File: config.mk
export PLATFORM = asap7
export DESIGN_NAME = z80_dma_arbiter
export DESIGN_NICKNAME = d
export VERILOG_FILES = /design/src/rtl/z80_bus_pkg.sv /design/src/rtl/z80_bus_mux.sv /design/src/rtl/z80_dma_arbiter.sv
export SDC_FILE = /design/constraint.sdc
export NUM_CORES = 1
export LEC_CHECK = 0
export ABC_AREA = 1
export ABC_CLOCK_PERIOD_IN_PS = 320
export BUFFER_PORTS_ARGS = -buffer_cell BUFx2_ASAP7_75t_R
export CORE_ASPECT_RATIO = 1.4
export CORE_UTILIZATION = 38
export CORNER = WC
export CTS_CLUSTER_DIAMETER = 5
export CTS_CLUSTER_SIZE = 14
export DETAILED_ROUTE_END_ITERATION = 7
export PLACE_DENSITY = 0.84
export SYNTH_ARGS = -nofsm -noshare
export SYNTH_HDL_FRONTEND = slang
export SYNTH_SLANG_ARGS = --single-unit
File: constraint.sdc
# times in ps, capacitances in fF
create_clock -name clk -period 320 [get_ports clk]
set_clock_uncertainty 10 [all_clocks]
set_input_delay 64 -clock clk [delete_from_list [all_inputs] [get_ports clk]]
set_output_delay 64 -clock clk [all_outputs]
set_load 1 [all_outputs]
File: src/rtl/z80_bus_pkg.sv
// Shared types for the tv80s memory-port arbiter: bus ownership states and
// default address/data widths.
package z80_bus_pkg;

  localparam int DEF_ADDR_W = 16;
  localparam int DEF_DATA_W = 8;

  typedef enum logic [1:0] {
    ST_CPU,
    ST_REQ,
    ST_DMA,
    ST_RELEASE
  } bus_state_t;

endpackage

File: src/rtl/z80_bus_mux.sv
// Memory-port mux: steers either the CPU or the DMA address/data/strobe set
// onto the single-port memory.
module z80_bus_mux #(
  parameter int ADDR_W = 16,
  parameter int DATA_W = 8
) (
  input  logic              sel_dma,
  input  logic [ADDR_W-1:0] cpu_addr,
  input  logic [DATA_W-1:0] cpu_wdata,
  input  logic              cpu_we,
  input  logic [ADDR_W-1:0] dma_addr,
  input  logic [DATA_W-1:0] dma_wdata,
  input  logic              dma_we,
  output logic [ADDR_W-1:0] mem_addr,
  output logic [DATA_W-1:0] mem_wdata,
  output logic              mem_we
);

  assign mem_addr  = sel_dma ? dma_addr  : cpu_addr;
  assign mem_wdata = sel_dma ? dma_wdata : cpu_wdata;
  assign mem_we    = sel_dma ? dma_we    : cpu_we;

endmodule

File: src/rtl/z80_dma_arbiter.sv
// Shares the 64K memory between the tv80s CPU and one DMA requester using the
// busrq_n/busak_n handshake, with bounded bursts and a post-release holdoff.
module z80_dma_arbiter
  import z80_bus_pkg::*;
#(
  parameter int ADDR_W    = DEF_ADDR_W,
  parameter int DATA_W    = DEF_DATA_W,
  parameter int MAX_BURST = 16,
  parameter int HOLDOFF   = 4
) (
  input  logic              clk,
  input  logic              reset,
  input  logic [ADDR_W-1:0] cpu_a,
  input  logic [DATA_W-1:0] cpu_do,
  input  logic              cpu_mreq_n,
  input  logic              cpu_wr_n,
  input  logic              cpu_busak_n,
  output logic              cpu_busrq_n,
  output logic [DATA_W-1:0] cpu_di,
  input  logic              dma_req,
  input  logic              dma_valid,
  input  logic              dma_we,
  input  logic [ADDR_W-1:0] dma_addr,
  input  logic [DATA_W-1:0] dma_wdata,
  output logic              dma_ready,
  output logic              dma_rvalid,
  output logic [DATA_W-1:0] dma_rdata,
  output logic              dma_grant,
  output logic [ADDR_W-1:0] mem_addr,
  output logic [DATA_W-1:0] mem_wdata,
  output logic              mem_we,
  input  logic [DATA_W-1:0] mem_rdata
);

  localparam int BW = $clog2(MAX_BURST + 1);
  localparam int HW = (HOLDOFF > 0) ? $clog2(HOLDOFF + 1) : 1;

  bus_state_t  state;
  logic [BW-1:0] beat_cnt;
  logic [HW-1:0] hold_cnt;

  logic accept;
  logic sel_dma;
  logic cpu_we;
  logic dma_we_eff;

  // A beat presented while reset is high is never accepted, so nothing
  // reaches memory and no read completion is scheduled.
  assign accept     = (state == ST_DMA) && dma_ready && dma_valid && !reset;
  assign sel_dma    = (state == ST_DMA) || (state == ST_RELEASE);
  assign cpu_we     = !cpu_mreq_n && !cpu_wr_n;
  assign dma_we_eff = accept && dma_we;

  assign cpu_di    = mem_rdata;
  assign dma_rdata = mem_rdata;

  z80_bus_mux #(
    .ADDR_W (ADDR_W),
    .DATA_W (DATA_W)
  ) u_mux (
    .sel_dma   (sel_dma),
    .cpu_addr  (cpu_a),
    .cpu_wdata (cpu_do),
    .cpu_we    (cpu_we),
    .dma_addr  (dma_addr),
    .dma_wdata (dma_wdata),
    .dma_we    (dma_we_eff),
    .mem_addr  (mem_addr),
    .mem_wdata (mem_wdata),
    .mem_we    (mem_we)
  );

  always_ff @(posedge clk) begin
    if (reset) begin
      state       <= ST_CPU;
      cpu_busrq_n <= 1'b1;
      dma_ready   <= 1'b0;
      dma_rvalid  <= 1'b0;
      dma_grant   <= 1'b0;
      beat_cnt    <= '0;
      hold_cnt    <= '0;
    end else begin
      dma_rvalid <= accept && !dma_we;
      case (state)
        ST_CPU: begin
          if (hold_cnt != '0) hold_cnt <= hold_cnt - 1'b1;
          if (dma_req && hold_cnt == '0) begin
            state       <= ST_REQ;
            cpu_busrq_n <= 1'b0;
          end
        end
        ST_REQ: begin
          if (!cpu_busak_n) begin
            state     <= ST_DMA;
            dma_ready <= 1'b1;
            dma_grant <= 1'b1;
            beat_cnt  <= '0;
          end else if (!dma_req) begin
            state       <= ST_RELEASE;
            cpu_busrq_n <= 1'b1;
          end
        end
        ST_DMA: begin
          if (accept) beat_cnt <= beat_cnt + 1'b1;
          // The beat that reaches MAX_BURST still completes this cycle.
          if (!dma_req || (accept && beat_cnt == BW'(MAX_BURST - 1))) begin
            state       <= ST_RELEASE;
            dma_ready   <= 1'b0;
            dma_grant   <= 1'b0;
            cpu_busrq_n <= 1'b1;
          end
        end
        ST_RELEASE: begin
          if (cpu_busak_n) begin
            state    <= ST_CPU;
            hold_cnt <= HW'(HOLDOFF);
          end
        end
        default: state <= ST_CPU;
      endcase
    end
  end

endmodule

After elaboration in Yosys (flattened, before gate mapping):

Index checks and enable logic that the tools add are counted.

* flip-flop bits (word level): 13
* input port bits: 64
* output and inout bits: 45
* word-level logic and storage cells: 70

* add/subtract/negate cells: 2
* equal/unequal tests: 13
* mux-type cells: 23
* reduce and logical (&&, ||, !) cells: 26

Operator list (count)
* $mux 16: 1
* $ne 2x2->1 const B: 7
* $mux 2: 5
* $mux 5: 2
* $pmux 5 s2: 1
* $reduce_and 3->1: 3
* $logic_and 1x1->1: 8
* $mux 8: 1
* $pmux 2 s4: 1
* $mux 1: 7
* $mux 3: 2
* $pmux 3 s2: 1
* $reduce_bool 3->1: 2
* $add 5x1->5 const B: 1
* $eq 5x4->1 const B: 1
* $logic_not 1->1: 5
* $reduce_and 5->1: 1
* $eq 2x2->1 const B: 2
* $reduce_and 4->1: 1
* $reduce_bool 2->1: 2
* $logic_not 3->1: 1
* $ne 3x3->1 const B: 1
* $pmux 1 s3: 1
* $sub 3x1->3 const B: 1
* other kinds (5): 6

Depth between registers and ports, before layout:

Gate-level depths: netlist of the first run.

* depth in word-level cells: 8
* depth in mapped cells: 9
* depth with buffers taken out: 8

Hierarchy:

A second synthesis of the first run with hierarchy kept.

* cell total of the unflattened synthesis: 203
* area total of the unflattened synthesis: 25.063 sq um

By module, submodules not included
* z80_dma_arbiter: instances 1, cells each 122, area each 14.901 sq um, seq. area each 3.791 sq um
* z80_bus_mux: instances 1, cells each 81, area each 10.162 sq um, seq. area each 0.000 sq um

Worst setup path after synthesis of the first run:

No wires, ideal clock.

* kind: reg2out
* start: reg state[1]
* end: out mem_we
* arrival: 279.2 ps
* required time: 246.0 ps
* slack: -33.2 ps
* cell stages (with the launch flop): 5
* path buffers: 3
* cell sequence: DFFHQNx1 BUFx8 BUFx2 AO32x1 BUFx2

* cells in the longest elaborated chain, start to end: 6
* elaborated cells between the ends (all ways): 8
* classes of those cells: eq/ne (2); mux (1); reduce/logical (5)

RTL lines
* start: declaration: RTL line z80_dma_arbiter.sv:38 `bus_state_t state;`
* start signal: assignment: RTL line z80_dma_arbiter.sv:75 `state <= ST_CPU;`
* start signal: assignment: RTL line z80_dma_arbiter.sv:88 `state <= ST_REQ;`
* start signal: assignment: RTL line z80_dma_arbiter.sv:94 `state <= ST_DMA;`
* $eq 2x2->1: RTL line z80_dma_arbiter.sv:49, z80_dma_arbiter.sv:50
* $logic_and 1x1->1 (3 in a row): RTL line z80_dma_arbiter.sv:49 `assign accept = (state == ST_DMA) && dma_ready && dma_valid && !reset;`
* $logic_and 1x1->1: RTL line z80_dma_arbiter.sv:52 `assign dma_we_eff = accept && dma_we;`
* $mux 1 *: RTL line z80_bus_mux.sv:21 `assign mem_we = sel_dma ? dma_we : cpu_we;`
* end: declaration: RTL line z80_dma_arbiter.sv:31 `output logic mem_we,`

Mark *: on every way between the ends. The rest lies on a longest branch, timed or not.

Worst setup path after layout of the first run:

Same ends and word-level chain as after synthesis.

==> impl_metrics.json, run 1 <==
{
  "status": "finished, violations left",
  "violations": "negative setup slack",
  "core_area_um2": 45.2,
  "final_area_um2": 29.4,
  "cts_sinks": 13,
  "clock_tree.buffer_depth": 2,
  "routed_via_density": 5.42,
  "grt_pass1_vias": 1681,
  "dpl_cell_area_um2": 26.7,
  "required_ps": 246,
  "start_util_pct": 40.0,
  "area_delta_synth_final_pct": 62.3,
  "rows": 29,
  "critPathMaxStageDelay_ps": 118,
  "tightestPinTransition_ps": 65.5,
  "clock.fmax_ghz": 2.43,
  "first_iter_violations": 15,
  "irDropWorstVdd_uv": 7260,
  "rsz0062_at_grt": "yes",
  "fp.dieArea_um2": 79.7,
  "cts_root_buffer": "BUFx2",
  "dp_slack_ps": -40.0,
  "cts_tree": "built",
  "criticalPathCategory": "reg2out",
  "clkTransAtPathRegs_ps": 39,
  "drive_gt1_share_pct": 66.5,
  "hold_viol": 0,
  "worstPathCellList": "BUFx3 -> NOR2x2 -> INVx2 -> NOR2x2 -> AO32x1 -> BUFx3",
  "synth_seq_cells": 13,
  "port_buffers": 84,
  "fin_crit_ps": 412,
  "yosysWarnings": 1,
  "syn_area_um2": 18.1,
  "grt_usage_pct": 7.35,
  "ant_nets": 0,
  "start_kind": "flop",
  "hold_ws_ps": 2.16,
  "gp_congestion": 0.533,
  "cap_violations": 0,
  "ios": 109,
  "report.power.total_w": 0.000312,
  "p_leak_nw": 403,
  "period_share_pct": 129,
  "diodes": 0,
  "syn_avg_cell_area_um2": 0.107,
  "layout_commonest_cell": "BUFx2",
  "grt_pass1_wl_um": 739,
  "post_drt_wl_per_cell_um": 1.52,
  "min_path_type": "in2reg",
  "fin_ws_ps": -91.6,
  "h-tree-depth": 1,
  "slew_violations": 0,
  "stdcell_count": 330,
  "powerDensity_nw_per_um2": 10600,
  "num-nets-final": 337,
  "synth_nets": 233,
  "path_buf_inv": 3,
  "synth_seq_area_share_pct": 20.9,
  "die_w_um": 7.83,
  "wirelength_um": 502,
  "seqCellArea_um2": 3.81,
  "synth_flop_cell": "DFFHQNx1",
  "slowest_stage": "DFFHQNx2",
  "cp-end-kind": "output port",
  "dp_hpwl_um": 407,
  "cts_inserted_buffers": 3,
  "dp_cells": 313,
  "die_h_um": 10.2,
  "synthArstFlopShare_pct": 0,
  "worst-path-max-fanout": 4,
  "ys_types": 31,
  "syn_inst": 169,
  "postCtsHoldBufs": 0,
  "setup-violations-final": 40,
  "grt_max_degree": 27,
  "multiInputGateArea_um2": 12.1,
  "firstDrtPassIters": 2,
  "drc": 0,
  "slew_headroom_pct": 79.5,
  "final_cell_mix": "BUFx2, AO21x1, AND2x2, BUFx3, DFFHQNx1",
  "via_count": 1787,
  "clk_latency_ps": 62,
  "fillers": 229,
  "grt.overflow.total": 0,
  "cp_top_family": "flip-flops",
  "cp.arrival_ps": 338
}
-- state kept, by name, indices dropped and copies added, names as in the netlist --
| register | count |
|---|---|
| dma_rvalid | 1 |
| beat_cnt | 5 |
| cpu_busrq_n | 1 |
| hold_cnt | 3 |
| state | 2 |
| dma_grant | 1 |
-- cell families (layout without fill, tap and decap cells) --
logic type / count (synthesis) / in the layout / share of synthesized area, %
AND/OR/NAND/NOR: 60 / 60 / 32.9
buffers and inverters: 47 / 150 / 17.6
AO/OA/AOI/OAI: 48 / 48 / 27.6
flip-flops: 13 / 13 / 20.9
XOR/XNOR: 1 / 1 / 0.886
-- per-stage QoR --
stage               setup TNS (ps)  util (%)
global route                 -2933      65.0
detailed placement           -1023      58.9
finish                       -2588      65.0
CTS                          -2568      62.3
floorplan                     -373         -
global placement              -875      58.9
-- synth_stat cells (2+ instances only) --
master,count,area (um^2)
AO21x1,27,2.36
BUFx6f,2,0.292
INVx2,3,0.175
INVx1,16,0.700
AND2x2,26,2.27
BUFx2,22,1.60
NAND3x1,6,0.962
OA21x2,3,0.306
NAND2x1,11,0.962
AND3x1,3,0.262
NOR2x1,7,0.612
AOI211x1,2,0.350
DFFHQNx1,13,3.79
AOI21x1,9,1.05
OAI21x1,3,0.350
-- area by class of cell --
| cell class | count | share of cell area, % |
|---|---|---|
| flip-flops and latches | 13 | 12.9 |
| repair buffers | 125 | 35.3 |
| well taps | 58 | 5.75 |
| inverters | 21 | 4.02 |
| multi-input cells | 109 | 41.0 |
| clock buffers | 4 | 0.992 |
-- timing repair --
action	CTS	global route
gates resized for setup	22	21
setup buffers	6	8
gates cloned	0	1
pin swaps	11	14
setup endpoints to repair	36	39
-- per-layer routing --
layer  GRT usage, %  up-vias  routed length (um)
M7                0        -                   0
M6           0.0855        0                   0
M5             3.73        3                  34
M4             2.63       59                  57
M3             15.5      104                 245
M2             13.7      886                 165
M1                -      735                   -
-- path summary, 6_finish.rpt --
check | from | endpoint | slack [ps] | depth (start not counted)
hold reg to reg | beat_cnt[3] | beat_cnt[3] | 71 | 1
setup / recovery | state[1] | mem_we | -92 | 6
hold / removal | dma_we | dma_rvalid | 2 | 2
setup reg to reg | state[1] | beat_cnt[2] | -61 | 7
-- power breakdown --
group | internal [W] | switching, W | total [W]
Clock | 0.00000986 | 0.0000125 | 0.0000223
Sequential | 0.0000477 | 0.00000497 | 0.0000527
Combinational | 0.000138 | 0.0000986 | 0.000237
Total | 0.000196 | 0.000116 | 0.000312
Power figures use the tool's default switching activity.
==> run 2: changes to the inputs <==
- ABC_AREA: 1 -> default
- CORE_UTILIZATION: 38 -> 36
- PLACE_DENSITY: 0.84 -> 0.83
==> impl_metrics.json, run 2 <==
{
  "status": "finished, violations left",
  "violations": "negative setup slack",
  "drc": 0,
  "criticalPathCategory": "reg2out",
  "dp_slack_ps": -54.8,
  "cellInternalPower_w": 0.0000936,
  "port_buffers": 84,
  "clockPowerShare_pct": 16.2,
  "clkTransAtPathRegs_ps": 36,
  "combPwrFrac_pct": 52.8,
  "routed_via_density": 5.38,
  "cts_sinks": 13,
  "synth.most_common_cell": "AO21x1",
  "grt_usage_pct": 6.62,
  "top_regs": "beat_cnt x5, hold_cnt x3, state x2",
  "power.switching_w": 0.0000410,
  "syn_inst": 155,
  "post-synth-top-area-cell": "DFFHQNx1",
  "start_kind": "flop",
  "gp_congestion": 0.530,
  "required_ps": 246,
  "synth_nets": 219,
  "slowest_stage": "DFFHQNx1",
  "synthArstFlopShare_pct": 0,
  "die_h_um": 9.92,
  "num-nets-final": 308,
  "yosysTopAreaCellShare_pct": 23.5,
  "cts_root_buffer": "BUFx2",
  "min_path_type": "in2reg",
  "period_share_pct": 127,
  "ys_types": 24,
  "wirelength_um": 420,
  "diodes": 0,
  "clk_latency_ps": 61,
  "cp-end-kind": "output port",
  "final_core_util_pct": 56.0,
  "fin_crit_ps": 406,
  "post_drt_wl_per_cell_um": 1.40,
  "setup.worst_path.start": "state[0]",
  "tightestPinTransition_ps": 67.5,
  "syn_avg_cell_area_um2": 0.104,
  "start_util_pct": 36.7,
  "yosys-top-cells-area": "DFFHQNx1, AO21x1, AND2x2, BUFx2, INVx1",
  "rr_endpoint": "beat_cnt[3]",
  "area_delta_synth_final_pct": 52.7,
  "h-tree-depth": 1,
  "die_w_um": 7.66,
  "hold_viol": 0,
  "p_leak_nw": 311,
  "synthTopCellsByCount": "AO21x1, AND2x2, BUFx2",
  "critPathMaxStageDelay_ps": 99,
  "worstRegToRegCells": 6,
  "grt_max_degree": 26,
  "worstPathCellList": "INVx4 -> OR5x1 -> INVx1 -> AO32x1 -> BUFx3",
  "via_count": 1619,
  "largest_reg_flops": 5,
  "layout_commonest_cell": "BUFx2",
  "worstHoldEndpoint": "dma_rvalid",
  "top_register": "beat_cnt",
  "cts_tree": "built",
  "synth_flop_cell": "DFFHQNx1",
  "rsz0062_at_grt": "yes",
  "dr_wl_m3_um": 196,
  "clock_tree.buffer_depth": 2,
  "yosysWarnings": 1,
  "rows": 29,
  "dp_hpwl_um": 354,
  "hp-start": "dma_we",
  "grt_pass1_vias": 1616,
  "fin_ws_ps": -86.0,
  "postCtsHoldBufs": 0,
  "switching_share_pct": 30.4,
  "core_area_um2": 44.0,
  "powerDensity_nw_per_um2": 5480,
  "ant_nets": 0,
  "drive_gt1_share_pct": 63.8,
  "firstDrtPassIters": 2,
  "syn_area_um2": 16.1,
  "first_iter_violations": 6,
  "cp.arrival_ps": 332,
  "wl_m4_um": 62,
  "power_frac_seq_pct": 31.0,
  "worst-path-max-fanout": 2,
  "synth_seq_area_share_pct": 23.5,
  "final_cell_mix": "BUFx2, AO21x1, AND2x2, INVx1, DFFHQNx1",
  "setup-violations-final": 33,
  "synth_seq_cells": 13,
  "irDropWorstVdd_uv": 2240,
  "clock.fmax_ghz": 2.46,
  "grt.overflow.total": 0,
  "slew_headroom_pct": 78.9,
  "reg2reg_from": "state[0]",
  "fp.dieArea_um2": 75.9,
  "rrSetupSlack_ps": -78,
  "ios": 109,
  "cts_inserted_buffers": 3,
  "slew_violations": 0,
  "cap_violations": 0,
  "grt_pass1_wl_um": 674,
  "drt-m2-wl_um": 129,
  "worstHoldPathCells": 2
}
run 2: changes by cell type after synthesis, moves of 2 or more:
| cell | delta |
|---|---|
| NAND2x1 | -9 |
| NAND3x1 | -6 |
| OR3x1 | +6 |
| AND3x1 | +4 |
| AOI21x1 | -4 |
| NOR2x1 | -4 |
| INVx2 | -3 |
| OA21x2 | -3 |
| AND4x1 | +2 |
| BUFx2 | +2 |
| OA211x2 | +2 |
| OR5x1 | +2 |
run 2: power groups by stage:
stage               Combinational [W]  Clock (W)  Sequential, W
global route                0.0000745  0.0000229      0.0000420
finish                      0.0000712  0.0000218      0.0000419
detailed placement          0.0000673          0      0.0000434
global placement            0.0000666          0      0.0000433
floorplan                   0.0000440          0      0.0000431
CTS                         0.0000701  0.0000218      0.0000419
run 2: per-layer routing:
metal | vias up | part of all wire, % | global-route usage (%)
M1 | 672 | - | -
M2 | 776 | 31 | 12.6
M3 | 112 | 47 | 13.8
M4 | 59 | 15 | 2.73
M5 | 0 | 7.4 | 2.98
M6 | 0 | 0 | 0
M7 | - | 0 | 0
run 2: cell type report:
type,count,area (um^2)
fill,224,19.3
inverter,17,0.802
sequential,13,3.79
tap,58,1.69
clock buffer,4,0.292
timing repair buffer,112,8.57
multi-input combinational,97,9.48
run 2: critical path, delay by kind of cell (launching register included):
| family | cells | cell delay, ps |
|---|---|---|
| AO/OA/AOI/OAI | 1 | 38 |
| buffers and inverters | 3 | 65 |
| flip-flops | 1 | 99 |
| AND/OR/NAND/NOR | 1 | 69 |
run 2: worst max-delay path by stage:
stage | endpoint | slack, ps | cells after the start
after floorplan | beat_cnt[3] | -79 | 7
after global placement | beat_cnt[3] | -52 | 6
after CTS | mem_we | -97 | 5
final | mem_we | -86 | 5
after detailed placement | beat_cnt[3] | -55 | 6
after global routing | mem_we | -96 | 5
run 2: metrics by stage:
step           setup TNS [ps]  instance area (um^2)  total power (W)  hold WS (ps)  std cells
2_1_floorplan            -271                  16.1        0.0000870          49.0        155
3_3_place_gp             -477                  23.5         0.000110          75.3        291
3_5_place_dp             -569                  23.5         0.000111          75.3        291
4_1_cts                 -2287                  24.3         0.000134          4.19        300
5_1_grt                 -2606                  24.6         0.000139          3.71        301
6_report                -2395                  24.6         0.000135          3.57        301
run 2: kinds of logic after synthesis:
| group | after synthesis | synth area share (%) |
|---|---|---|
| XOR/XNOR | 2 | 1.99 |
| AO/OA/AOI/OAI | 41 | 25.0 |
| AND/OR/NAND/NOR | 54 | 30.5 |
| flip-flops | 13 | 23.5 |
| buffers and inverters | 45 | 19.0 |
run 2: repair_timing:
action / in CTS / in global routing
gates resized for setup: 6 / 6
pin swaps: 4 / 2
cloned: 1 / 0
setup buffers: 4 / 1
setup endpoints to repair: 33 / 35
endpoints found under the hold margin: 0 / 0
==> run 3: changes to the inputs <==
- PLACE_DENSITY: 0.83 -> default
- PLACE_DENSITY_LB_ADDON: default -> 0.05
==> impl_metrics.json, run 3 (synthesis results as in run 2) <==
{
  "rrSetupSlack_ps": -84,
  "drt-m2-wl_um": 146,
  "via_count": 1611,
  "hp-start": "dma_we",
  "drc": 0,
  "postCtsHoldBufs": 0,
  "die_w_um": 7.66,
  "final_core_util_pct": 56.4,
  "grt_pass1_vias": 1616,
  "stdcell_count": 300,
  "worstHoldEndpoint": "dma_rvalid",
  "required_ps": 246,
  "ios": 109,
  "first_iter_violations": 15,
  "firstDrtPassIters": 2,
  "slew_headroom_pct": 80.8,
  "worst-path-max-fanout": 2,
  "criticalPathCategory": "reg2out",
  "worstRegToRegCells": 6,
  "clkTransAtPathRegs_ps": 40,
  "worstPathCellList": "INVx4 -> OR5x1 -> INVx1 -> AO32x1 -> BUFx3",
  "cp-end-kind": "output port",
  "h-tree-depth": 1,
  "start_util_pct": 36.7,
  "top_register": "beat_cnt",
  "violations": "negative setup slack",
  "routed_via_density": 5.37,
  "core_area_um2": 44.0,
  "tns_ps": -2419,
  "fillers": 263,
  "hold_ws_ps": 5.70,
  "min_path_type": "in2reg",
  "cp.arrival_ps": 336,
  "grt_pass1_wl_um": 722,
  "p_leak_nw": 317,
  "largest_reg_flops": 5,
  "diodes": 0,
  "irDropWorstVdd_uv": 2440,
  "post_drt_wl_per_cell_um": 1.53,
  "area_delta_synth_final_pct": 53.8,
  "slowest_stage": "DFFHQNx1",
  "gp_congestion": 0.496,
  "fp.dieArea_um2": 75.9,
  "grt_usage_pct": 7.27,
  "cts_inserted_buffers": 3,
  "fin_crit_ps": 410,
  "grt_max_degree": 17,
  "cts_tree": "built",
  "num-nets-final": 307,
  "rows": 29,
  "die_h_um": 9.92,
  "dp_cells": 291,
  "clk_latency_ps": 63,
  "setup-violations-final": 36,
  "reg2reg_from": "state[0]",
  "clock_tree.buffer_depth": 2,
  "top_regs": "beat_cnt x5, hold_cnt x3, state x2",
  "period_share_pct": 128,
  "port_buffers": 84,
  "cts_root_buffer": "BUFx2",
  "dr_wl_m3_um": 214,
  "tightestPinTransition_ps": 61.5,
  "hold_viol": 0,
  "status": "finished, violations left",
  "fin_ws_ps": -90.0,
  "grt.overflow.total": 0,
  "start_kind": "flop",
  "path_buf_inv": 3,
  "layout_commonest_cell": "BUFx2",
  "wirelength_um": 459,
  "clock.fmax_ghz": 2.44,
  "ant_nets": 0,
  "cp_top_family": "flip-flops",
  "rsz0062_at_grt": "yes",
  "rr_endpoint": "beat_cnt[3]",
  "multiInputGateArea_um2": 9.52,
  "slew_violations": 0,
  "powerDensity_nw_per_um2": 5590,
  "wl_m4_um": 63,
  "final_cell_mix": "BUFx2, AO21x1, AND2x2, INVx1, DFFHQNx1",
  "cap_violations": 0,
  "report.power.total_w": 0.000139,
  "seqCellArea_um2": 3.79,
  "worstHoldPathCells": 2,
  "critPathMaxStageDelay_ps": 101,
  "dp_hpwl_um": 380,
  "drive_gt1_share_pct": 63.2,
  "cts_sinks": 13
}
run 3: worst max path at each step:
stage                   to  startpoint  cells past startpoint
2_1_floorplan  beat_cnt[3]    state[0]                      7
3_3_place_gp   beat_cnt[3]   dma_valid                      6
3_5_place_dp   beat_cnt[3]   dma_valid                      6
4_1_cts             mem_we    state[0]                      5
5_1_grt             mem_we    state[0]                      5
6_report            mem_we    state[0]                      5
run 3: repair_timing:
action	CTS	global route
gates resized for setup	7	14
endpoints found under the setup margin	33	37
setup buffers	2	4
pin swaps	5	5
run 3: layout make-up:
type	count	area share [%]
inverter	17	3.35
timing repair buffer	111	35.0
sequential	13	15.3
clock buffer	4	1.18
multi-input combinational	97	38.4
tap	58	6.82
run 3: layer usage:
| metal | GRT usage (%) | vias up | part of all wire (%) |
|---|---|---|---|
| M6 | 0.351 | 0 | 0.22 |
| M1 | - | 670 | - |
| M2 | 13.9 | 775 | 32 |
| M4 | 2.84 | 52 | 14 |
| M3 | 14.6 | 103 | 47 |
| M7 | 0 | - | 0 |
| M5 | 3.74 | 11 | 7.2 |
run 3: where the power goes:
group | leakage, nW | switching (W) | internal (W) | total (W)
Combinational | 278 | 0.0000287 | 0.0000454 | 0.0000744
Sequential | 34.3 | 0.00000136 | 0.0000405 | 0.0000419
Clock | 3.77 | 0.0000125 | 0.00000986 | 0.0000224
run 3: metrics by stage:
step                      area [um^2]  setup slack (ps)
final                            24.8             -90.0
after global routing             24.8              -106
after CTS                        24.1              -102
after detailed placement         23.5             -55.6
after global placement           23.5             -53.5
after floorplan                  16.1             -78.9
